## src/rtl/pc_pkg.sv

```systemverilog
// Shared defaults and next-PC select encoding for the PC / return-address-stack unit.
package pc_pkg;

  localparam int unsigned PC_W_DEF      = 6;
  localparam int unsigned IMM_W_DEF     = 6;
  localparam int unsigned RAS_DEPTH_DEF = 4;
  localparam int unsigned RESET_VEC_DEF = 0;

  typedef enum logic [2:0] {
    SEL_INC  = 3'd0,
    SEL_BR   = 3'd1,
    SEL_JUMP = 3'd2,
    SEL_CALL = 3'd3,
    SEL_RET  = 3'd4
  } next_sel_e;

endpackage

```

## src/rtl/pc_ras_unit_if.sv

```systemverilog
// Control-unit <-> PC unit bus: control inputs in, PC and stack status out.
interface pc_ras_unit_if
  import pc_pkg::*;
#(
  parameter int unsigned PC_W      = PC_W_DEF,
  parameter int unsigned IMM_W     = IMM_W_DEF,
  parameter int unsigned RAS_DEPTH = RAS_DEPTH_DEF
) ();

  logic                        halt;
  logic                        stall;
  logic                        branch;
  logic                        zero;
  logic                        jump;
  logic                        call;
  logic                        ret;
  logic [IMM_W-1:0]            imm_branch;
  logic [PC_W-1:0]             jump_addr;
  logic [PC_W-1:0]             pc;
  logic [PC_W-1:0]             pc_plus1;
  logic [$clog2(RAS_DEPTH):0]  ras_count;
  logic                        ras_overflow;
  logic                        ras_underflow;

  modport master (
    output halt, stall, branch, zero, jump, call, ret, imm_branch, jump_addr,
    input  pc, pc_plus1, ras_count, ras_overflow, ras_underflow
  );

  modport slave (
    input  halt, stall, branch, zero, jump, call, ret, imm_branch, jump_addr,
    output pc, pc_plus1, ras_count, ras_overflow, ras_underflow
  );

endinterface

```

## src/rtl/pc_ras.sv

```systemverilog
// Circular return-address stack: push overwrites the oldest entry when full,
// pop on empty only raises the sticky underflow flag.
module pc_ras
  import pc_pkg::*;
#(
  parameter int unsigned PC_W      = PC_W_DEF,
  parameter int unsigned RAS_DEPTH = RAS_DEPTH_DEF
) (
  input  logic                       clk,
  input  logic                       reset_n,
  input  logic                       push,
  input  logic                       pop,
  input  logic [PC_W-1:0]            push_data,
  output logic [PC_W-1:0]            top_data,
  output logic [$clog2(RAS_DEPTH):0] count,
  output logic                       overflow,
  output logic                       underflow
);

  localparam int unsigned PTR_W = $clog2(RAS_DEPTH);
  localparam int unsigned CNT_W = PTR_W + 1;

  logic [PTR_W-1:0] top_q, top_d;
  logic [CNT_W-1:0] count_q, count_d;
  logic             ovf_q, ovf_d;
  logic             unf_q, unf_d;
  logic [PTR_W-1:0] wr_ptr;
  logic             wr_en;
  logic [PC_W-1:0]  mem_q [RAS_DEPTH];

  // Pop has priority; pointer wraps naturally since depth is a power of two.
  always_comb begin
    top_d   = top_q;
    count_d = count_q;
    ovf_d   = ovf_q;
    unf_d   = unf_q;
    wr_en   = 1'b0;
    wr_ptr  = top_q + PTR_W'(1);
    if (pop) begin
      if (count_q != CNT_W'(0)) begin
        top_d   = top_q - PTR_W'(1);
        count_d = count_q - CNT_W'(1);
      end else begin
        unf_d = 1'b1;
      end
    end else if (push) begin
      wr_en = 1'b1;
      top_d = wr_ptr;
      if (count_q == CNT_W'(RAS_DEPTH)) begin
        ovf_d = 1'b1;
      end else begin
        count_d = count_q + CNT_W'(1);
      end
    end
  end

  always_ff @(posedge clk or negedge reset_n) begin
    if (!reset_n) begin
      top_q   <= '0;
      count_q <= '0;
      ovf_q   <= 1'b0;
      unf_q   <= 1'b0;
    end else begin
      top_q   <= top_d;
      count_q <= count_d;
      ovf_q   <= ovf_d;
      unf_q   <= unf_d;
    end
  end

  // Entries carry no reset; an empty stack is never selected onto pc.
  always_ff @(posedge clk) begin
    if (wr_en) begin
      mem_q[wr_ptr] <= push_data;
    end
  end

  assign top_data  = mem_q[top_q];
  assign count     = count_q;
  assign overflow  = ovf_q;
  assign underflow = unf_q;

endmodule

```

## src/rtl/pc_ras_unit.sv

```systemverilog
// Program counter with signed branches, jumps and call/return via a circular RAS.
module pc_ras_unit
  import pc_pkg::*;
#(
  parameter int unsigned PC_W      = PC_W_DEF,
  parameter int unsigned IMM_W     = IMM_W_DEF,
  parameter int unsigned RAS_DEPTH = RAS_DEPTH_DEF,
  parameter int unsigned RESET_VEC = RESET_VEC_DEF
) (
  input  logic          clk,
  input  logic          reset_n,
  pc_ras_unit_if.slave  bus
);

  localparam int unsigned CNT_W = $clog2(RAS_DEPTH) + 1;

  logic [PC_W-1:0]  pc_q, pc_d;
  logic [PC_W-1:0]  pc_inc;
  logic [PC_W-1:0]  br_off;
  logic [PC_W-1:0]  top_data;
  logic [CNT_W-1:0] ras_count;
  logic             hold;
  logic             push;
  logic             pop;
  next_sel_e        sel;

  assign hold   = bus.halt | bus.stall;
  assign pc_inc = pc_q + PC_W'(1);
  assign br_off = PC_W'($signed(bus.imm_branch));
  assign push   = ~hold & bus.call & ~bus.ret;
  assign pop    = ~hold & bus.ret;

  // Priority: ret, call, jump, taken branch, increment; an empty-stack ret falls through to pc+1.
  always_comb begin
    sel = SEL_INC;
    if (bus.ret) begin
      sel = (ras_count != CNT_W'(0)) ? SEL_RET : SEL_INC;
    end else if (bus.call) begin
      sel = SEL_CALL;
    end else if (bus.jump) begin
      sel = SEL_JUMP;
    end else if (bus.branch && bus.zero) begin
      sel = SEL_BR;
    end
  end

  always_comb begin
    pc_d = pc_q;
    if (!hold) begin
      unique case (sel)
        SEL_RET:  pc_d = top_data;
        SEL_CALL: pc_d = bus.jump_addr;
        SEL_JUMP: pc_d = bus.jump_addr;
        SEL_BR:   pc_d = pc_inc + br_off;
        default:  pc_d = pc_inc;
      endcase
    end
  end

  always_ff @(posedge clk or negedge reset_n) begin
    if (!reset_n) begin
      pc_q <= PC_W'(RESET_VEC);
    end else begin
      pc_q <= pc_d;
    end
  end

  pc_ras #(
    .PC_W      (PC_W),
    .RAS_DEPTH (RAS_DEPTH)
  ) u_ras (
    .clk       (clk),
    .reset_n   (reset_n),
    .push      (push),
    .pop       (pop),
    .push_data (pc_inc),
    .top_data  (top_data),
    .count     (ras_count),
    .overflow  (bus.ras_overflow),
    .underflow (bus.ras_underflow)
  );

  assign bus.pc        = pc_q;
  assign bus.pc_plus1  = pc_inc;
  assign bus.ras_count = ras_count;

endmodule

```

## src/flat_wrapper.sv

```systemverilog
// flat-port wrapper written by rule: the top's interface ports become plain ports
module pc_ras_unit_flat import pc_pkg::*;
#(
  parameter int unsigned PC_W      = PC_W_DEF,
  parameter int unsigned IMM_W     = IMM_W_DEF,
  parameter int unsigned RAS_DEPTH = RAS_DEPTH_DEF,
  parameter int unsigned RESET_VEC = RESET_VEC_DEF
)
  (clk, reset_n, bus_halt, bus_stall, bus_branch, bus_zero, bus_jump, bus_call, bus_ret, bus_imm_branch, bus_jump_addr, bus_pc, bus_pc_plus1, bus_ras_count, bus_ras_overflow, bus_ras_underflow);
  pc_ras_unit_if #(.PC_W(PC_W), .IMM_W(IMM_W), .RAS_DEPTH(RAS_DEPTH)) bus_i ();
  input  logic clk;
  input  logic reset_n;
  input wire logic [$bits(bus_i.halt)-1:0] bus_halt;
  input wire logic [$bits(bus_i.stall)-1:0] bus_stall;
  input wire logic [$bits(bus_i.branch)-1:0] bus_branch;
  input wire logic [$bits(bus_i.zero)-1:0] bus_zero;
  input wire logic [$bits(bus_i.jump)-1:0] bus_jump;
  input wire logic [$bits(bus_i.call)-1:0] bus_call;
  input wire logic [$bits(bus_i.ret)-1:0] bus_ret;
  input wire logic [$bits(bus_i.imm_branch)-1:0] bus_imm_branch;
  input wire logic [$bits(bus_i.jump_addr)-1:0] bus_jump_addr;
  output wire logic [$bits(bus_i.pc)-1:0] bus_pc;
  output wire logic [$bits(bus_i.pc_plus1)-1:0] bus_pc_plus1;
  output wire logic [$bits(bus_i.ras_count)-1:0] bus_ras_count;
  output wire logic [$bits(bus_i.ras_overflow)-1:0] bus_ras_overflow;
  output wire logic [$bits(bus_i.ras_underflow)-1:0] bus_ras_underflow;
  assign bus_i.halt = bus_halt;
  assign bus_i.stall = bus_stall;
  assign bus_i.branch = bus_branch;
  assign bus_i.zero = bus_zero;
  assign bus_i.jump = bus_jump;
  assign bus_i.call = bus_call;
  assign bus_i.ret = bus_ret;
  assign bus_i.imm_branch = bus_imm_branch;
  assign bus_i.jump_addr = bus_jump_addr;
  assign bus_pc = bus_i.pc;
  assign bus_pc_plus1 = bus_i.pc_plus1;
  assign bus_ras_count = bus_i.ras_count;
  assign bus_ras_overflow = bus_i.ras_overflow;
  assign bus_ras_underflow = bus_i.ras_underflow;
  pc_ras_unit #(.PC_W(PC_W), .IMM_W(IMM_W), .RAS_DEPTH(RAS_DEPTH), .RESET_VEC(RESET_VEC)) u_core (.clk(clk), .reset_n(reset_n), .bus(bus_i));
endmodule
```

## config.mk

```make
export PLATFORM = ihp-sg13g2
export DESIGN_NAME = pc_ras_unit_flat
export DESIGN_NICKNAME = d
export VERILOG_FILES = /design/src/rtl/pc_pkg.sv /design/src/rtl/pc_ras_unit_if.sv /design/src/rtl/pc_ras.sv /design/src/rtl/pc_ras_unit.sv /design/src/flat_wrapper.sv
export SDC_FILE = /design/constraint.sdc
export NUM_CORES = 1
export LEC_CHECK = 0
export BUFFER_PORTS_ARGS = -buffer_cell sg13g2_buf_2
export CAP_MARGIN = 20
export CORE_MARGIN = 17
export CORE_UTILIZATION = 25
export DETAILED_ROUTE_END_ITERATION = 7
export GPL_TIMING_DRIVEN = 0
export PLACE_DENSITY_LB_ADDON = 0.05
export SETUP_SLACK_MARGIN = 0.3
export SLEW_MARGIN = 20
export SYNTH_ARGS = -nofsm -noshare
export SYNTH_HDL_FRONTEND = slang
export SYNTH_SLANG_ARGS = --single-unit
```

## constraint.sdc

```tcl
create_clock -name clk -period 1.4 [get_ports clk]
set_clock_uncertainty 0.15 [all_clocks]
set_input_delay 0.28 -clock clk [delete_from_list [all_inputs] [get_ports clk]]
set_output_delay 0.28 -clock clk [all_outputs]
set_load 0.01 [all_outputs]
```

## ihp-sg13g2_excerpts/config.mk

```make
# From ihp-sg13g2/config.mk (excerpt)
# The design's config.mk overrides what is set with ?=.
export DONT_USE_CELLS += \
sg13g2_lgcp_1 \
sg13g2_sighold \
sg13g2_slgcp_1 \
sg13g2_dfrbp_2
export IO_PLACER_V ?= Metal2
export IO_PLACER_H ?= Metal3
export MIN_ROUTING_LAYER    ?= Metal2
export MAX_ROUTING_LAYER    ?= Metal5
```

## ihp-sg13g2_excerpts/tech.lef

```lef
# From ihp-sg13g2/lef/sg13g2_tech.lef (excerpt)
LAYER Metal2
  TYPE ROUTING ;
  DIRECTION VERTICAL ;
  PITCH 0.48 ;
  WIDTH 0.20 ;
END Metal2
LAYER Metal3
  TYPE ROUTING ;
  DIRECTION HORIZONTAL ;
  PITCH 0.42 ;
  WIDTH 0.20 ;
END Metal3
LAYER Metal4
  TYPE ROUTING ;
  DIRECTION VERTICAL ;
  PITCH 0.48 ;
  WIDTH 0.20 ;
END Metal4
LAYER Metal5
  TYPE ROUTING ;
  DIRECTION HORIZONTAL ;
  PITCH 0.42 ;
  WIDTH 0.20 ;
END Metal5
# From ihp-sg13g2/lef/sg13g2_stdcell.lef (excerpt)
SITE CoreSite
  CLASS CORE ;
  SIZE 0.48 BY 3.78 ;
END CoreSite
```

## ihp-sg13g2_excerpts/setRC.tcl

```tcl
# From ihp-sg13g2/setRC.tcl (excerpt)
# Resistance in kohm and capacitance in pF, per um of wire. Final timing uses extracted values instead.
set_layer_rc -layer Metal2 -resistance 2.53519E-03 -capacitance 1.69121E-04
set_layer_rc -layer Metal3 -resistance 1.54329E-03 -capacitance 1.82832E-04
set_layer_rc -layer Metal4 -resistance 6.31424E-04 -capacitance 1.66454E-04
set_layer_rc -layer Metal5 -resistance 6.84051E-04 -capacitance 8.57431E-05
set_wire_rc -signal -resistance 2.07259E-03 -capacitance 1.73072E-04
set_wire_rc -clock -resistance 2.48603E-03 -capacitance 1.44812E-04
```

## ihp-sg13g2_excerpts/cells.lib

```liberty
/* An excerpt, not the whole library; the values are those that the flow read. It holds, for a
   selection of cell families, the type with the most total area after synthesis of run 1. Some
   cells of the worst setup path after layout of run 1 are included. Delay tables are given for some
   arcs of that path, cut to the rows and columns near its slews and loads. Other cells, attributes
   and tables are omitted. */
/* ihp-sg13g2/lib/sg13g2_stdcell_typ_1p20V_25C.lib */
library (sg13g2_stdcell_typ_1p20V_25C) {
  delay_model : table_lookup;
  capacitive_load_unit (1,pf);
  leakage_power_unit : "1pW";
  time_unit : "1ns";
  voltage_unit : "1V";
  input_threshold_pct_fall : 50;
  input_threshold_pct_rise : 50;
  nom_temperature : 25;
  nom_voltage : 1.2;
  output_threshold_pct_fall : 50;
  output_threshold_pct_rise : 50;
  slew_lower_threshold_pct_fall : 20;
  slew_lower_threshold_pct_rise : 20;
  slew_upper_threshold_pct_fall : 80;
  slew_upper_threshold_pct_rise : 80;
  operating_conditions (sg13g2_stdcell_typ_1p20V_25C) {
    process : 1;
    temperature : 25;
    voltage : 1.2;
  }
  lu_table_template (TIMING_DELAY_7x7ds1) {
    variable_1 : input_net_transition;
    variable_2 : total_output_net_capacitance;
  }
  cell (sg13g2_a21oi_1) {
    area : 9.072;
    cell_leakage_power : 114.477;
    pin (Y) {
      direction : "output";
      function : "!((A1*A2)+B1)";
      max_capacitance : 0.3;
    }
    pin (A1) {
      direction : "input";
      capacitance : 0.00301392;
      rise_capacitance : 0.00298592;
      fall_capacitance : 0.00304192;
    }
    pin (A2) {
      direction : "input";
      capacitance : 0.00304949;
      rise_capacitance : 0.00309582;
      fall_capacitance : 0.00300316;
    }
    pin (B1) {
      direction : "input";
      capacitance : 0.00287829;
      rise_capacitance : 0.0029488;
      fall_capacitance : 0.00280779;
    }
  }
  cell (sg13g2_dfrbpq_1) {
    area : 48.9888;
    cell_leakage_power : 510.516;
    pin (Q) {
      direction : "output";
      function : "IQ";
      max_capacitance : 0.3;
    }
    pin (CLK) {
      direction : "input";
      capacitance : 0.00276968;
      rise_capacitance : 0.00296935;
      fall_capacitance : 0.00253673;
    }
    pin (D) {
      direction : "input";
      capacitance : 0.00141962;
      rise_capacitance : 0.00140953;
      fall_capacitance : 0.00142972;
    }
    pin (RESET_B) {
      direction : "input";
      capacitance : 0.00508666;
      rise_capacitance : 0.00509659;
      fall_capacitance : 0.00507838;
    }
    ff (IQ,IQN) {
      clear : "RESET_B'";
      clocked_on : "CLK";
      next_state : "D";
    }
  }
  cell (sg13g2_dfrbpq_2) {
    area : 50.8032;
    pin (Q) {
      direction : "output";
      function : "IQ";
      max_capacitance : 0.6;
      timing () {
        related_pin : "CLK";
        timing_sense : non_unate;
        timing_type : rising_edge;
        cell_rise (TIMING_DELAY_7x7ds1) {
          index_1 ("0.0186, 0.0966");
          index_2 ("0.001, 0.0468");
          values ( \
            "0.167479, 0.239245", \
            "0.205028, 0.276785" \
          );
        }
      }
    }
    pin (CLK) {
      direction : "input";
      capacitance : 0.00277906;
      rise_capacitance : 0.00297907;
      fall_capacitance : 0.00254571;
    }
    pin (D) {
      direction : "input";
      capacitance : 0.00142328;
      rise_capacitance : 0.00141333;
      fall_capacitance : 0.00143324;
    }
    pin (RESET_B) {
      direction : "input";
      capacitance : 0.00513072;
      rise_capacitance : 0.00514108;
      fall_capacitance : 0.00512209;
    }
    ff (IQ,IQN) {
      clear : "RESET_B'";
      clocked_on : "CLK";
      next_state : "D";
    }
  }
  cell (sg13g2_inv_1) {
    area : 5.4432;
    pin (Y) {
      direction : "output";
      function : "!(A)";
      max_capacitance : 0.3;
      timing () {
        related_pin : "A";
        timing_sense : negative_unate;
        timing_type : combinational;
        cell_fall (TIMING_DELAY_7x7ds1) {
          index_1 ("0.0186, 0.0966, 0.174");
          index_2 ("0.001, 0.0234, 0.039");
          values ( \
            "0.0198838, 0.0721482, 0.106608", \
            "0.0396842, 0.11785, 0.155482", \
            "0.0504068, 0.151895, 0.196172" \
          );
        }
      }
    }
    pin (A) {
      direction : "input";
      capacitance : 0.00286745;
      rise_capacitance : 0.0029192;
      fall_capacitance : 0.00281571;
    }
  }
  cell (sg13g2_mux4_1) {
    area : 38.1024;
    cell_leakage_power : 464.975;
    pin (X) {
      direction : "output";
      function : "(A0*(!S0*!S1))+(A1*(S0*!S1))+(A2*(!S0*S1))+(A3*(S0*S1))";
      max_capacitance : 0.3;
    }
    pin (A0) {
      direction : "input";
      capacitance : 0.0027824;
      rise_capacitance : 0.00282588;
      fall_capacitance : 0.00273892;
    }
    pin (A1) {
      direction : "input";
      capacitance : 0.00275974;
      rise_capacitance : 0.00280055;
      fall_capacitance : 0.00271894;
    }
    pin (A2) {
      direction : "input";
      capacitance : 0.00278105;
      rise_capacitance : 0.0028228;
      fall_capacitance : 0.0027393;
    }
    pin (A3) {
      direction : "input";
      capacitance : 0.00284281;
      rise_capacitance : 0.00288339;
      fall_capacitance : 0.00280222;
    }
    pin (S0) {
      direction : "input";
      capacitance : 0.00824878;
      rise_capacitance : 0.00983066;
      fall_capacitance : 0.0066669;
    }
    pin (S1) {
      direction : "input";
      capacitance : 0.00501805;
      rise_capacitance : 0.0050733;
      fall_capacitance : 0.0049628;
    }
  }
  cell (sg13g2_nand2_1) {
    area : 7.2576;
    cell_leakage_power : 81.2456;
    pin (Y) {
      direction : "output";
      function : "!(A*B)";
      max_capacitance : 0.3;
    }
    pin (A) {
      direction : "input";
      capacitance : 0.00288593;
      rise_capacitance : 0.00292764;
      fall_capacitance : 0.00284422;
    }
    pin (B) {
      direction : "input";
      capacitance : 0.00297812;
      rise_capacitance : 0.00309603;
      fall_capacitance : 0.0028602;
    }
  }
  cell (sg13g2_nand4_1) {
    area : 10.8864;
    pin (Y) {
      direction : "output";
      function : "!(A*B*C*D)";
      max_capacitance : 0.3;
      timing () {
        related_pin : "A";
        timing_sense : negative_unate;
        timing_type : combinational;
        cell_fall (TIMING_DELAY_7x7ds1) {
          index_1 ("0.0186, 0.0966");
          index_2 ("0.001, 0.0234");
          values ( \
            "0.0571422, 0.23621", \
            "0.0832838, 0.269501" \
          );
        }
      }
    }
    pin (A) {
      direction : "input";
      capacitance : 0.00287103;
      rise_capacitance : 0.00290247;
      fall_capacitance : 0.00283958;
    }
    pin (B) {
      direction : "input";
      capacitance : 0.00301034;
      rise_capacitance : 0.00310698;
      fall_capacitance : 0.00291369;
    }
    pin (C) {
      direction : "input";
      capacitance : 0.00302907;
      rise_capacitance : 0.00313842;
      fall_capacitance : 0.00291972;
    }
    pin (D) {
      direction : "input";
      capacitance : 0.00299934;
      rise_capacitance : 0.00312127;
      fall_capacitance : 0.00287742;
    }
  }
  cell (sg13g2_o21ai_1) {
    area : 9.072;
    cell_leakage_power : 126.64;
    pin (Y) {
      direction : "output";
      function : "!((A1+A2)*B1)";
      max_capacitance : 0.3;
    }
    pin (A1) {
      direction : "input";
      capacitance : 0.00337155;
      rise_capacitance : 0.00346418;
      fall_capacitance : 0.00327892;
    }
    pin (A2) {
      direction : "input";
      capacitance : 0.0033406;
      rise_capacitance : 0.00352754;
      fall_capacitance : 0.00315366;
    }
    pin (B1) {
      direction : "input";
      capacitance : 0.00320963;
      rise_capacitance : 0.00329962;
      fall_capacitance : 0.00311964;
    }
  }
  cell (sg13g2_xor2_1) {
    area : 14.5152;
    pin (X) {
      direction : "output";
      function : "(A^B)";
      max_capacitance : 0.3;
      timing () {
        related_pin : "B";
        timing_sense : non_unate;
        timing_type : combinational;
        cell_rise (TIMING_DELAY_7x7ds1) {
          index_1 ("0.0186, 0.0966, 0.174");
          index_2 ("0.001, 0.0234");
          values ( \
            "0.0503842, 0.183117", \
            "0.0767082, 0.215298", \
            "0.0917659, 0.242442" \
          );
        }
      }
    }
    pin (A) {
      direction : "input";
      capacitance : 0.00574527;
      rise_capacitance : 0.00581365;
      fall_capacitance : 0.00567688;
    }
    pin (B) {
      direction : "input";
      capacitance : 0.00513561;
      rise_capacitance : 0.00521677;
      fall_capacitance : 0.00505445;
    }
  }
}
```

Word-level counts from Yosys, hierarchy flattened
Memory sizes are Yosys's and may differ from the RTL's.
Cells that the tools add are included.
- memories: 1
- output and inout port bits: 17
- flip-flop bits (word level): 13
- word-level logic and storage cells: 52
- memory bits (writable): 24
- input bits: 21
- memories (name ; depth ; width ; read ports ; clocked after Yosys merged registers in ; wr ports ; line ; RTL):
    u_core.u_ras.mem_q ; 4 ; 6 ; 1 ; 0 ; 1 ; pc_ras.sv:29 ; logic [PC_W-1:0] mem_q [RAS_DEPTH];
- equal/unequal tests: 7
- add/subtract/negate cells: 6
- reductions and logical operators: 8
- muxes and demuxes: 17
- bitwise gates (word level): 8
- operators by type and width (operator ; number):
    $mux W3 ; 8
    $pmux W6 S3 ; 1
    $add A6 B1 Y6 const B ; 1
    $add A6 B6 Y6 ; 1
    $eq A3 B2 Y1 const B ; 2
    $eq A3 B3 Y1 const B ; 2
    $mux W2 ; 3
    $reduce_and A3 Y1 ; 2
    $mux W1 ; 5
    $not A1 Y1 ; 4
    $reduce_and A2 Y1 ; 2
    $add A3 B1 Y3 const B ; 1
    $and A1 B1 Y1 ; 3
    $eq A3 B1 Y1 const B ; 1
    $reduce_bool A3 Y1 ; 1
    $sub A3 B1 Y3 const B ; 1
    $add A2 B1 Y2 const B ; 1
    $ne A2 B1 Y1 const B ; 1
    $ne A2 B2 Y1 const B ; 1
    $reduce_bool A2 Y1 ; 1
    $reduce_or A2 Y1 ; 1
    $sub A2 B1 Y2 const B ; 1
    $logic_and A1 B1 Y1 ; 1
    $or A1 B1 Y1 ; 1

Logic depth before layout (Yosys ltp)
Gate-level depths: netlist of run 1.
- depth after elaboration: 8
- mapped depth: 8
- depth with buffers taken out: 7

Cells and area by module
A second synthesis of run 1 with hierarchy kept.
- cell total of the unflattened synthesis: 228
- area, all modules: 4238.2 um2
- by module, submodules not included (module ; cells each ; area each (um2) ; instances):
    pc_ras ; 103 ; 2663.5 ; 1
    pc_ras_unit ; 125 ; 1574.7 ; 1

Worst setup path after synthesis of run 1
OpenSTA, ideal clock, no wires.
- kind: register to register
- start point: register u_core.pc_q[2] (netlist: u_core.bus.pc[2])
- end point: register u_core.pc_q[5] (netlist: u_core.bus.pc[5])
- setup time: 0.121 ns
- stages on the path, launching flop included: 9
- arrival: 1.227 ns
- setup slack: -0.098 ns
- data required time: 1.129 ns
- buffers on the path: 1
- cell sequence: dfrbpq_1 -> buf_8 -> nand4_1 -> or2_1 -> xor2_1 -> xnor2_1 -> nor2b_1 -> mux2_1 -> nor3_2
- cells in the longest elaborated chain, start to end: 3
- ends and longest elaborated chain (element ; line ; RTL):
    start: declaration ; pc_ras_unit.sv:17 ; logic [PC_W-1:0] pc_q, pc_d;
    start signal: assignment ; pc_ras_unit.sv:62 ; pc_q <= PC_W'(RESET_VEC);
    start signal: assignment ; pc_ras_unit.sv:64 ; pc_q <= pc_d;
    $add A6 B1 Y6 (*) ; pc_ras_unit.sv:28 ; assign pc_inc = pc_q + PC_W'(1);
    $add A6 B6 Y6 ; pc_ras_unit.sv:54 ; SEL_BR: pc_d = pc_inc + br_off;
    $pmux W6 S3 (*) ; pc_ras_unit.sv:50 ; unique case (sel)
Every way passes the cells marked *; elsewhere a longest branch is shown, timed or not.
A chain may end at the register's enable or synchronous reset.

Worst setup path in the final report of run 1
- start point: register u_core.pc_q[2] (netlist: u_core.bus.pc[2])
- end point: output bus_pc_plus1[5]
- cells in the longest elaborated chain, start to end: 1
- ends and longest elaborated chain (element ; line ; RTL):
    $add A6 B1 Y6 ; pc_ras_unit.sv:28 ;
    end: declaration ; flat_wrapper.sv:23 ; output wire logic [$bits(bus_i.pc_plus1)-1:0] bus_pc_plus1;
No other way between the ends.

Cells and area after synthesis of run 1, for the excerpt's cell types
- cells by type (cell ; number ; area of all instances (um2)):
    dfrbpq_1 ; 37 ; 1812.6
    o21ai_1 ; 34 ; 308.4
    mux4_1 ; 6 ; 228.6
    nand2_1 ; 31 ; 225.0
    a21oi_1 ; 23 ; 208.7
    inv_1 ; 11 ; 59.9
    nand4_1 ; 5 ; 54.4
    xor2_1 ; 2 ; 29.0
    types not in the excerpt (18) ; 92 ; 948.7
    total ; 241 ; 3875.3

Worst setup path after layout of run 1, arc by arc
Extracted parasitics: loads include the wires, and delays are computed at the effective capacitance, not at the whole load.
- kind: register to output
- clock arrival at the launching flip-flop: 0.2253 ns
- arcs (cell ; arc ; edge in and out ; wire delay to the input (ns) ; input slew (ns) ; fanout ; load capacitance (pF) ; cell delay (ns) ; arrival at the output (ns)):
    dfrbpq_2 ; CLK -> Q ; rise -> rise ; 0.0000 ; 0.0432 ; 2 ; 0.0118 ; 0.1962 ; 0.4215
    buf_8 ; A -> X ; rise -> rise ; 0.0001 ; 0.0378 ; 2 ; 0.0212 ; 0.0731 ; 0.4946
    buf_16 ; A -> X ; rise -> rise ; 0.0002 ; 0.0245 ; 2 ; 0.0124 ; 0.0611 ; 0.5559
    nand4_1 ; A -> Y ; rise -> fall ; 0.0002 ; 0.0174 ; 1 ; 0.0051 ; 0.0897 ; 0.6458
    buf_2 ; A -> X ; fall -> fall ; 0.0001 ; 0.0932 ; 2 ; 0.0150 ; 0.1147 ; 0.7606
    or2_1 ; B -> X ; fall -> fall ; 0.0004 ; 0.0368 ; 2 ; 0.0088 ; 0.1162 ; 0.8772
    xor2_1 ; B -> X ; fall -> rise ; 0.0000 ; 0.0437 ; 2 ; 0.0112 ; 0.1198 ; 0.9971
    inv_1 ; A -> Y ; rise -> fall ; 0.0002 ; 0.1175 ; 1 ; 0.0057 ; 0.0602 ; 1.0574
    buf_2 ; A -> X ; fall -> fall ; 0.0001 ; 0.0404 ; 1 ; 0.0130 ; 0.0873 ; 1.1447
- arrival: 1.1449 ns
- data required time: 0.9700 ns
- setup slack: -0.1749 ns

==> results.cfg, run 1 <==
[worst_setup_path]
crit_fanout = 2
path_common_cell = buf_2
rr_startpoint = u_core.bus.pc[2]$_DFFE_PN0N_
reg2reg_to = u_core.u_ras.mem_q[0][4]$_DFFE_PP_
r2r_slack_ns = -0.15
cp_num_buf_inv = 5
arrival_ns = 1.14
cp_data_required_time_ns = 0.97
cp_slowest_cell = dfrbpq_2
cp-start-kind = flip-flop
setup.worst_path.class = reg2out
path_delay_family = buffers and inverters
rr_worst_depth = 13
end_kind = primary output
critical-path-max-stage-delay_ns = 0.20
path_cells = buf_8, buf_16, nand4_1, buf_2, or2_1, xor2_1, inv_1, buf_2

[pwr]
p_total_uw = 5120
powerDensity_nw_per_um2 = 869
max-vdd-ir-drop_v = 0.00806
p_leak_uw = 0.605

[floorplan]
io_pins = 38
tap_cells = 0
core_area_um2 = 15000
die_w_um = 159
row_count = 32
die_area_um2 = 25100
die_h_um = 159
initial_utilization_pct = 25.9

[clock_tree]
cts_buffers = 9
cts-root-buf = buf_4
cts_tree = built
worstSkewPairLatency_ns = 0.23
ctsLongestPathBuffers = 2
clkSinkCount = 37
htree_num_levels = 3
path_clk_slew_ns = 0.04

[grt]
grt_pass1_wl_um = 15300
antenna_found_initial = 0
grt_pass1_vias = 2176
grtUsageTotal_pct = 5.55
grt_max_degree = 9
grt_overflow = 0

[sta]
report.final.slew_viol_count = 0
fin_ws_ns = -0.175
min_period_ns = 1.57
fanout_violations = 0
setup_viol = 11
maxSlewHeadroom_pct = 87.0
rsz0062_at_grt = yes
tightest_slew_ns = 0.325
period_share_pct = 112
max_freq_mhz = 635
hold_violations = 0

[synth]
yosys.area.top_type = dfrbpq_1
synth.ff_latch_count = 37
synth.distinct_cells = 26
synth_flop_cell = dfrbpq_1
ys_seq_area_share_pct = 46.8
ys_warn_count = 1
synth_top_area_share_pct = 46.8
synth_cells = 241
synthTopCellsByArea = dfrbpq_1 (47%), o21ai_1 (8.0%), mux4_1 (5.9%)
synth_area_um2 = 3880
syn_avg_cell_area_um2 = 16.1

[placed_design]
routabilityCongestion = 0.496
portBuffers = 37
placedInstanceArea_um2 = 4600
post-dp-hpwl_um = 7310

[final_layout]
final_cell_mix = buf_2 (47), buf_1 (42), o21ai_1 (34)
final_common_cell = buf_2
drive_gt1_share_pct = 30.8
design_area_um2 = 5890
area_growth_pct = 51.9
nets = 407
diodes = 0

[route]
wl_per_cell_um = 26.2
viasPerCell = 5.52
drtIter0Drc = 94
first_pass_iters = 4
route.vias.total = 2153
postRouteAntennaNets = 0
drc_errors = 0
totalWireLength_um = 10200

[run_status]
status = complete, but fails checks
violations = negative setup slack

[min_path]
min_path_cells = 2
hold_path_class = in2reg
min_from = bus_ret
hold_end = u_core.u_ras.count[2]$_DFFE_PN0P_

[job]
cap_viol_max_count = 0
==> cell families after synthesis <==
kind of cell	share of synthesized area, %
AO/OA/AOI/OAI	18.2
buffers and inverters	4.03
multiplexers	7.77
AND/OR/NAND/NOR	18.2
flip-flops	46.8
XOR/XNOR	4.87
other	0.187
==> cell type report <==
| type | count | area (µm²) |
|---|---|---|
| buffer | 11 | 223 |
| clock buffer | 12 | 152 |
| clock inverter | 3 | 16.3 |
| fill | 978 | 9090 |
| inverter | 11 | 74.4 |
| multi-input combinational | 181 | 1980 |
| sequential | 37 | 1830 |
| tie | 24 | 174 |
| timing repair buffer | 111 | 1440 |
==> worst max-delay path by stage <==
stage / depth (start not counted) / slack [ns] / start / endpoint
CTS: 8 / -0.17 / u_core.bus.pc[2]$_DFFE_PN0N_ / bus_pc_plus1[5]
global placement: 8 / -0.38 / u_core.bus.pc[2]$_DFFE_PN0N_ / u_core.bus.pc[5]$_DFFE_PN0N_
global route: 8 / -0.27 / u_core.bus.pc[2]$_DFFE_PN0N_ / bus_pc_plus1[5]
detailed placement: 9 / -0.58 / u_core.bus.pc[2]$_DFFE_PN0N_ / u_core.bus.pc[5]$_DFFE_PN0N_
finish: 8 / -0.17 / u_core.bus.pc[2]$_DFFE_PN0N_ / bus_pc_plus1[5]
floorplan: 8 / -0.06 / u_core.bus.pc[2]$_DFFE_PN0N_ / u_core.bus.pc[5]$_DFFE_PN0N_
==> where the power goes <==
part	switching, µW	internal [µW]	total (µW)
logic	951	1390	2340
registers	186	2050	2230
clock network	275	266	542
==> worst register-to-register path: stages (launching register included) <==
cell      delay (ns)
dfrbpq_2        0.20
buf_8           0.07
buf_16          0.06
nand4_1         0.09
buf_2           0.11
buf_1           0.09
xnor2_1         0.13
buf_1           0.08
buf_1           0.06
buf_1           0.07
buf_1           0.06
buf_1           0.08
buf_8           0.08
o21ai_1         0.08
==> cells in the mapped netlist (all sizes together), types with 5 or more instances <==
| library cell | count |
|---|---|
| inv | 11 |
| or2 | 5 |
| mux4 | 6 |
| buf | 11 |
| nor2 | 23 |
| a22oi | 6 |
| a21oi | 23 |
| a221oi | 5 |
| xnor2 | 11 |
| nand4 | 5 |
| o21ai | 34 |
| dfrbpq | 37 |
| nand2 | 31 |
| nor3 | 7 |
| nand2b | 5 |
==> flip-flops by register name, summed over array words and instances (netlist names) <==
signal,count
u_core.u_ras.mem_q,24
u_core.bus.pc,6
u_core.u_ras.overflow,1
u_core.u_ras.top_q,2
u_core.u_ras.underflow,1
u_core.u_ras.count,3
==> through the flow <==
stage / hold WS, ns / setup WS, ns / util, % / setup TNS [ns] / std cells
global placement: 0.123 / -0.382 / 29.9 / -1.64 / 301
CTS: 0.0823 / -0.174 / 36.8 / -1.04 / 372
floorplan: 0.112 / -0.0611 / - / -0.0611 / 264
global route: 0.0773 / -0.271 / 39.3 / -2.54 / 390
finish: 0.0919 / -0.175 / 39.3 / -1.23 / 390
detailed placement: 0.127 / -0.582 / 30.7 / -7.15 / 317
==> layer usage <==
layer	routed length, µm	vias up	track usage, %
Metal2	5490	967	13.9
Metal4	184	0	0
Metal5	0	-	0
Metal3	4560	30	8.91
Metal1	-	1156	-
==> repair_timing <==
action | in CTS | in global routing
setup endpoints to repair | 42 | 42
resized for setup | 70 | 28
hold buffers | 0 | 0
setup buffers | 40 | 18
cloned | 0 | 0
pin swaps | 17 | 18
No activity file was read; power rests on OpenSTA's default activity.
==> run 2, diff against run 1 <==
Settings changed: CAP_MARGIN 20 to default, CELL_PAD_IN_SITES_DETAIL_PLACEMENT from default to 1, CELL_PAD_IN_SITES_GLOBAL_PLACEMENT from default to 2, CTS_CLUSTER_DIAMETER from default to 100.
==> run 2 against run 1 <==
Against the previous run:
- the flow still finishes with violations (negative setup slack)
- worst setup slack worse by 0.046 ns
- cell area increased by 3.4%
- count of clock-buffer cells in the layout grew 1
- sequential power hardly changed
- clock power grew 3%
- non-clock buffer count up 10
- final cell count is 2.8% higher
- fmax is 2.9% lower
- critical path depth rose by 4
- critical path type is now reg2reg
- critical endpoint is now u_core.bus.pc[5]$_DFFE_PN0N_
- largest cell class unchanged
- highest routed layer unchanged
==> results.cfg, run 2 (same netlist as run 1, synthesis figures left out) <==
[run_status]
status = complete, but fails checks
violations = negative setup slack

[sta]
report.final.slew_viol_count = 0
fin_ws_ns = -0.221
maxSlewHeadroom_pct = 87.1
rsz0062_at_grt = yes
hold_violations = 0
fanout_violations = 0
setup_viol = 17
fin_tns_setup_ns = -1.97
min_period_ns = 1.62
period_share_pct = 116
tightest_slew_ns = 0.324
max_freq_mhz = 617

[final_layout]
final_cell_mix = buf_2 (53), buf_1 (46), o21ai_1 (34)
nets = 417
finish.utilization_pct = 40.6
area_growth_pct = 57.0
drive_gt1_share_pct = 34.4
max_flop_register = u_core.u_ras.mem_q
stdcell_count = 401
final_common_cell = buf_2
largest_reg_flops = 24
diodes = 0

[floorplan]
core_area_um2 = 15000
tap_cells = 0
row_count = 32
die_w_um = 159
initial_utilization_pct = 25.9
io_pins = 38
die_area_um2 = 25100
die_h_um = 159

[clock_tree]
cts_buffers = 9
cts_tree = built
worstSkewPairLatency_ns = 0.23
hold_buffers = 0
htree_num_levels = 3
path_clk_slew_ns = 0.04
ctsLongestPathBuffers = 2
cts-root-buf = buf_4
clkSinkCount = 37

[route]
totalWireLength_um = 10800
drtIter0Drc = 65
viasPerCell = 5.42
postRouteAntennaNets = 0
drc_errors = 0
route.vias.total = 2173
first_pass_iters = 4
wl_per_cell_um = 26.9

[worst_setup_path]
path_delay_family = buffers and inverters
arrival_ns = 1.58
reg2reg_to = u_core.bus.pc[5]$_DFFE_PN0N_
end_kind = flip-flop
cp-start-kind = flip-flop
r2r_slack_ns = -0.22
setup.worst_path.class = reg2reg
cp_data_required_time_ns = 1.36
critical-path-max-stage-delay_ns = 0.20
cp_slowest_cell = dfrbpq_2
crit_fanout = 3
path_cells = buf_8, buf_16, nand4_1, or2_1, xor2_1, buf_2, buf_8, o21ai_1, buf_2, nor2_2, mux2_1, nor3_2
cp_num_buf_inv = 5
cp-startpoint = u_core.bus.pc[2]$_DFFE_PN0N_
rr_worst_depth = 12
rr_startpoint = u_core.bus.pc[2]$_DFFE_PN0N_

[min_path]
hold_path_class = in2reg
hold_end = u_core.u_ras.count[2]$_DFFE_PN0P_
min_from = bus_ret
min_path_cells = 2

[grt]
grt_max_degree = 9
grt_pass1_wl_um = 16500
grt_pass1_vias = 2331
grtUsageTotal_pct = 5.95
antenna_found_initial = 0
grt_overflow = 0

[pwr]
p_sw_uw = 1500
pwr-share-clk_pct = 10.3
max-vdd-ir-drop_v = 0.0125
internal-power_uw = 3920
powerDensity_nw_per_um2 = 890
pwr-share-comb_pct = 48.3
seqPwrFrac_pct = 41.5
p_leak_uw = 0.566
p_total_uw = 5420
switching_share_pct = 27.7

[placed_design]
dp_slack_ns = -0.566
post-dp-hpwl_um = 7700
place_inst = 317
portBuffers = 37
routabilityCongestion = 0.477

[job]
cap_viol_max_count = 0
==> run 2: cell types whose count changed in the layout (fill, tap and decap cells not counted), moves of 3 or more <==
cell | previous run | this run
nand2_1 | 27 | 24
buf_2 | 47 | 53
buf_1 | 42 | 46
a21oi_1 | 22 | 19
nand2_2 | 4 | 7
a21oi_2 | 1 | 4
==> run 2: per-layer routing <==
layer   vias up  GRT usage, %  routed length, µm
Metal1     1178             -                  -
Metal2      982          15.2               6200
Metal3       13          9.29               4570
Metal4        0             0                 28
Metal5        -             0                  0
==> run 2: area by class of cell <==
type                            count  area [µm²]
Clock buffer                       13         160
Buffer                             11         201
Timing Repair Buffer              121        1630
Clock inverter                      3        16.3
Sequential cell                    37        1830
Multi-Input combinational cell    181        2010
Fill cell                        1068        8890
Tie cell                           24         174
Inverter                           11        65.3
==> run 2: timing repair <==
action,CTS,global route
resized for setup,89,23
setup buffers,55,13
endpoints found under the hold margin,0,0
endpoints found under the setup margin,42,42
pin swaps,26,16
==> run 2: how the worst max path moves through the flow <==
stage / endpoint / slack (ns) / cells after the start
2_1_floorplan: u_core.bus.pc[5]$_DFFE_PN0N_ / -0.06 / 8
3_3_place_gp: u_core.bus.pc[5]$_DFFE_PN0N_ / -0.35 / 8
3_5_place_dp: u_core.bus.pc[5]$_DFFE_PN0N_ / -0.57 / 9
4_1_cts: bus_pc_plus1[5] / -0.18 / 8
5_1_grt: u_core.bus.pc[5]$_DFFE_PN0N_ / -0.33 / 12
6_report: u_core.bus.pc[5]$_DFFE_PN0N_ / -0.22 / 12
==> run 2: power by group through the flow <==
stage / sequential, µW / clock (µW) / combinational (µW)
after floorplan: 2240 / 0 / 990
after global placement: 2300 / 0 / 1440
after detailed placement: 2270 / 0 / 1530
after CTS: 2250 / 580 / 2390
after global routing: 2290 / 635 / 2840
final: 2250 / 557 / 2610
==> run 2: metrics by stage <==
step,hold slack (ns),area (µm²)
2_1_floorplan,0.112,4150
3_3_place_gp,0.122,4490
3_5_place_dp,0.125,4600
4_1_cts,0.0988,5810
5_1_grt,0.0966,6090
6_report,0.112,6090
==> run 3, diff against run 2 <==
Settings changed: RECOVER_POWER from default to 25, SLEW_MARGIN 20 to default.
==> run 3 against run 2 <==
Against the previous run:
- the flow still finishes with violations (negative setup slack)
- register-to-register slack barely moved
- sequential power barely moved
- global-route usage did not move
- final cell count did not move
- via count rose by 0.32%
- power barely moved
- critical endpoint unchanged
- largest cell class unchanged
==> results.cfg, run 3 (same netlist as run 1, synthesis figures left out) <==
[clock_tree]
worstSkewPairLatency_ns = 0.23
cts_tree = built
path_clk_slew_ns = 0.04
clkSinkCount = 37
hold_buffers = 0
ctsLongestPathBuffers = 2
cts-root-buf = buf_4
cts_buffers = 9
htree_num_levels = 3

[final_layout]
fillCellCount = 1069
final_cell_mix = buf_2 (52), buf_1 (47), o21ai_1 (34)
nets = 417
final_common_cell = buf_2
area_growth_pct = 57.0
max_flop_register = u_core.u_ras.mem_q
drive_gt1_share_pct = 34.2
diodes = 0
largest_reg_flops = 24
finish.utilization_pct = 40.6

[sta]
holdWs_ns = 0.112
maxSlewHeadroom_pct = 87.1
max_freq_mhz = 617
min_period_ns = 1.62
tightest_slew_ns = 0.324
report.final.slew_viol_count = 0
hold_violations = 0
setup_viol = 17
fanout_violations = 0
period_share_pct = 116
rsz0062_at_grt = yes
fin_ws_ns = -0.221

[placed_design]
post-dp-hpwl_um = 7700
portBuffers = 37
routabilityCongestion = 0.477

[job]
cap_viol_max_count = 0

[worst_setup_path]
cp_num_buf_inv = 5
cp-start-kind = flip-flop
path_delay_family = buffers and inverters
end_kind = flip-flop
setup.worst_path.class = reg2reg
crit_fanout = 3
arrival_ns = 1.58
path_cells = buf_8, buf_16, nand4_1, or2_1, xor2_1, buf_2, buf_8, o21ai_1, buf_2, nor2_2, mux2_1, nor3_2
cp_data_required_time_ns = 1.36
cp_slowest_cell = dfrbpq_2
critical-path-max-stage-delay_ns = 0.20

[grt]
grt_pass1_vias = 2331
antenna_found_initial = 0
grt_max_degree = 9
grtUsageTotal_pct = 5.95
grt_overflow = 0
grt_pass1_wl_um = 16500

[floorplan]
die_h_um = 159
row_count = 32
core_area_um2 = 15000
die_w_um = 159
io_pins = 38
initial_utilization_pct = 25.9
die_area_um2 = 25100
tap_cells = 0

[pwr]
powerDensity_nw_per_um2 = 890
max-vdd-ir-drop_v = 0.0125
p_leak_uw = 0.566

[route]
route.vias.total = 2180
totalWireLength_um = 10800
route.metal4.wl_um = 28
wirelength_metal2_um = 6190
viasPerCell = 5.44
postRouteAntennaNets = 0
first_pass_iters = 4
drc_errors = 0
wl_per_cell_um = 26.9
route.metal3.wl_um = 4570
drtIter0Drc = 65

[run_status]
violations = negative setup slack
status = complete, but fails checks

[min_path]
hold_path_class = in2reg
[run 3: where the power goes]
group	switching [µW]	internal [µW]	total, µW
clock	282	274	557
sequential	196	2050	2250
combinational	1020	1590	2610
[run 3: what timing repair did]
item                                    in CTS  in global routing
setup buffers                               55                 13
resized for setup                           89                 23
endpoints found under the hold margin        0                  0
endpoints found under the setup margin      42                 42
pin swaps                                   26                 16
[run 3: area by class of cell]
class,count,area (µm²),share of cell area (%)
buffer,11,201,3.31
multi-input combinational,181,2010,33.1
clock buffer,13,160,2.62
sequential,37,1830,30.1
clock inverter,3,16.3,0.268
timing repair buffer,121,1620,26.7
tie,24,174,2.86
inverter,11,65.3,1.07
[run 3: worst register-to-register path: stages (launching register included)]
cell	delay (ns)
dfrbpq_2	0.20
buf_8	0.08
buf_16	0.06
nand4_1	0.12
or2_1	0.16
xor2_1	0.10
buf_2	0.11
buf_8	0.09
o21ai_1	0.09
buf_2	0.12
nor2_2	0.04
mux2_1	0.12
nor3_2	0.06
[run 3: per-stage QoR]
step / power [µW] / cell area, µm² / std cells / setup TNS (ns) / setup slack (ns)
2_1_floorplan: 3230 / 4150 / 264 / -0.0611 / -0.0611
3_3_place_gp: 3740 / 4490 / 301 / -1.95 / -0.355
3_5_place_dp: 3800 / 4600 / 317 / -6.87 / -0.566
4_1_cts: 5220 / 5810 / 388 / -1.19 / -0.183
5_1_grt: 5770 / 6080 / 401 / -3.81 / -0.334
6_report: 5420 / 6080 / 401 / -1.97 / -0.221
[run 3: metal layers]
metal / part of all wire, % / GRT usage (%)
Metal2: 57 / 15.2
Metal3: 42 / 9.29
Metal4: 0.26 / 0
Metal5: 0 / 0
[run 3: worst paths after layout]
kind                       cells after the start  slack [ns]                                from                            endpoint
setup / recovery                              12       -0.22        u_core.bus.pc[2]$_DFFE_PN0N_        u_core.bus.pc[5]$_DFFE_PN0N_
hold / removal                                 2        0.11                             bus_ret   u_core.u_ras.count[2]$_DFFE_PN0P_
setup reg to reg                              12       -0.22        u_core.bus.pc[2]$_DFFE_PN0N_        u_core.bus.pc[5]$_DFFE_PN0N_
hold reg to reg                                2        0.14  u_core.u_ras.mem_q[3][4]$_DFFE_PP_  u_core.u_ras.mem_q[3][4]$_DFFE_PP_
max in group asynchronous                      2        0.70                             reset_n        u_core.bus.pc[0]$_DFFE_PN0N_
min in group asynchronous                      2        0.28                             reset_n   u_core.u_ras.top_q[0]$_DFFE_PN0P_
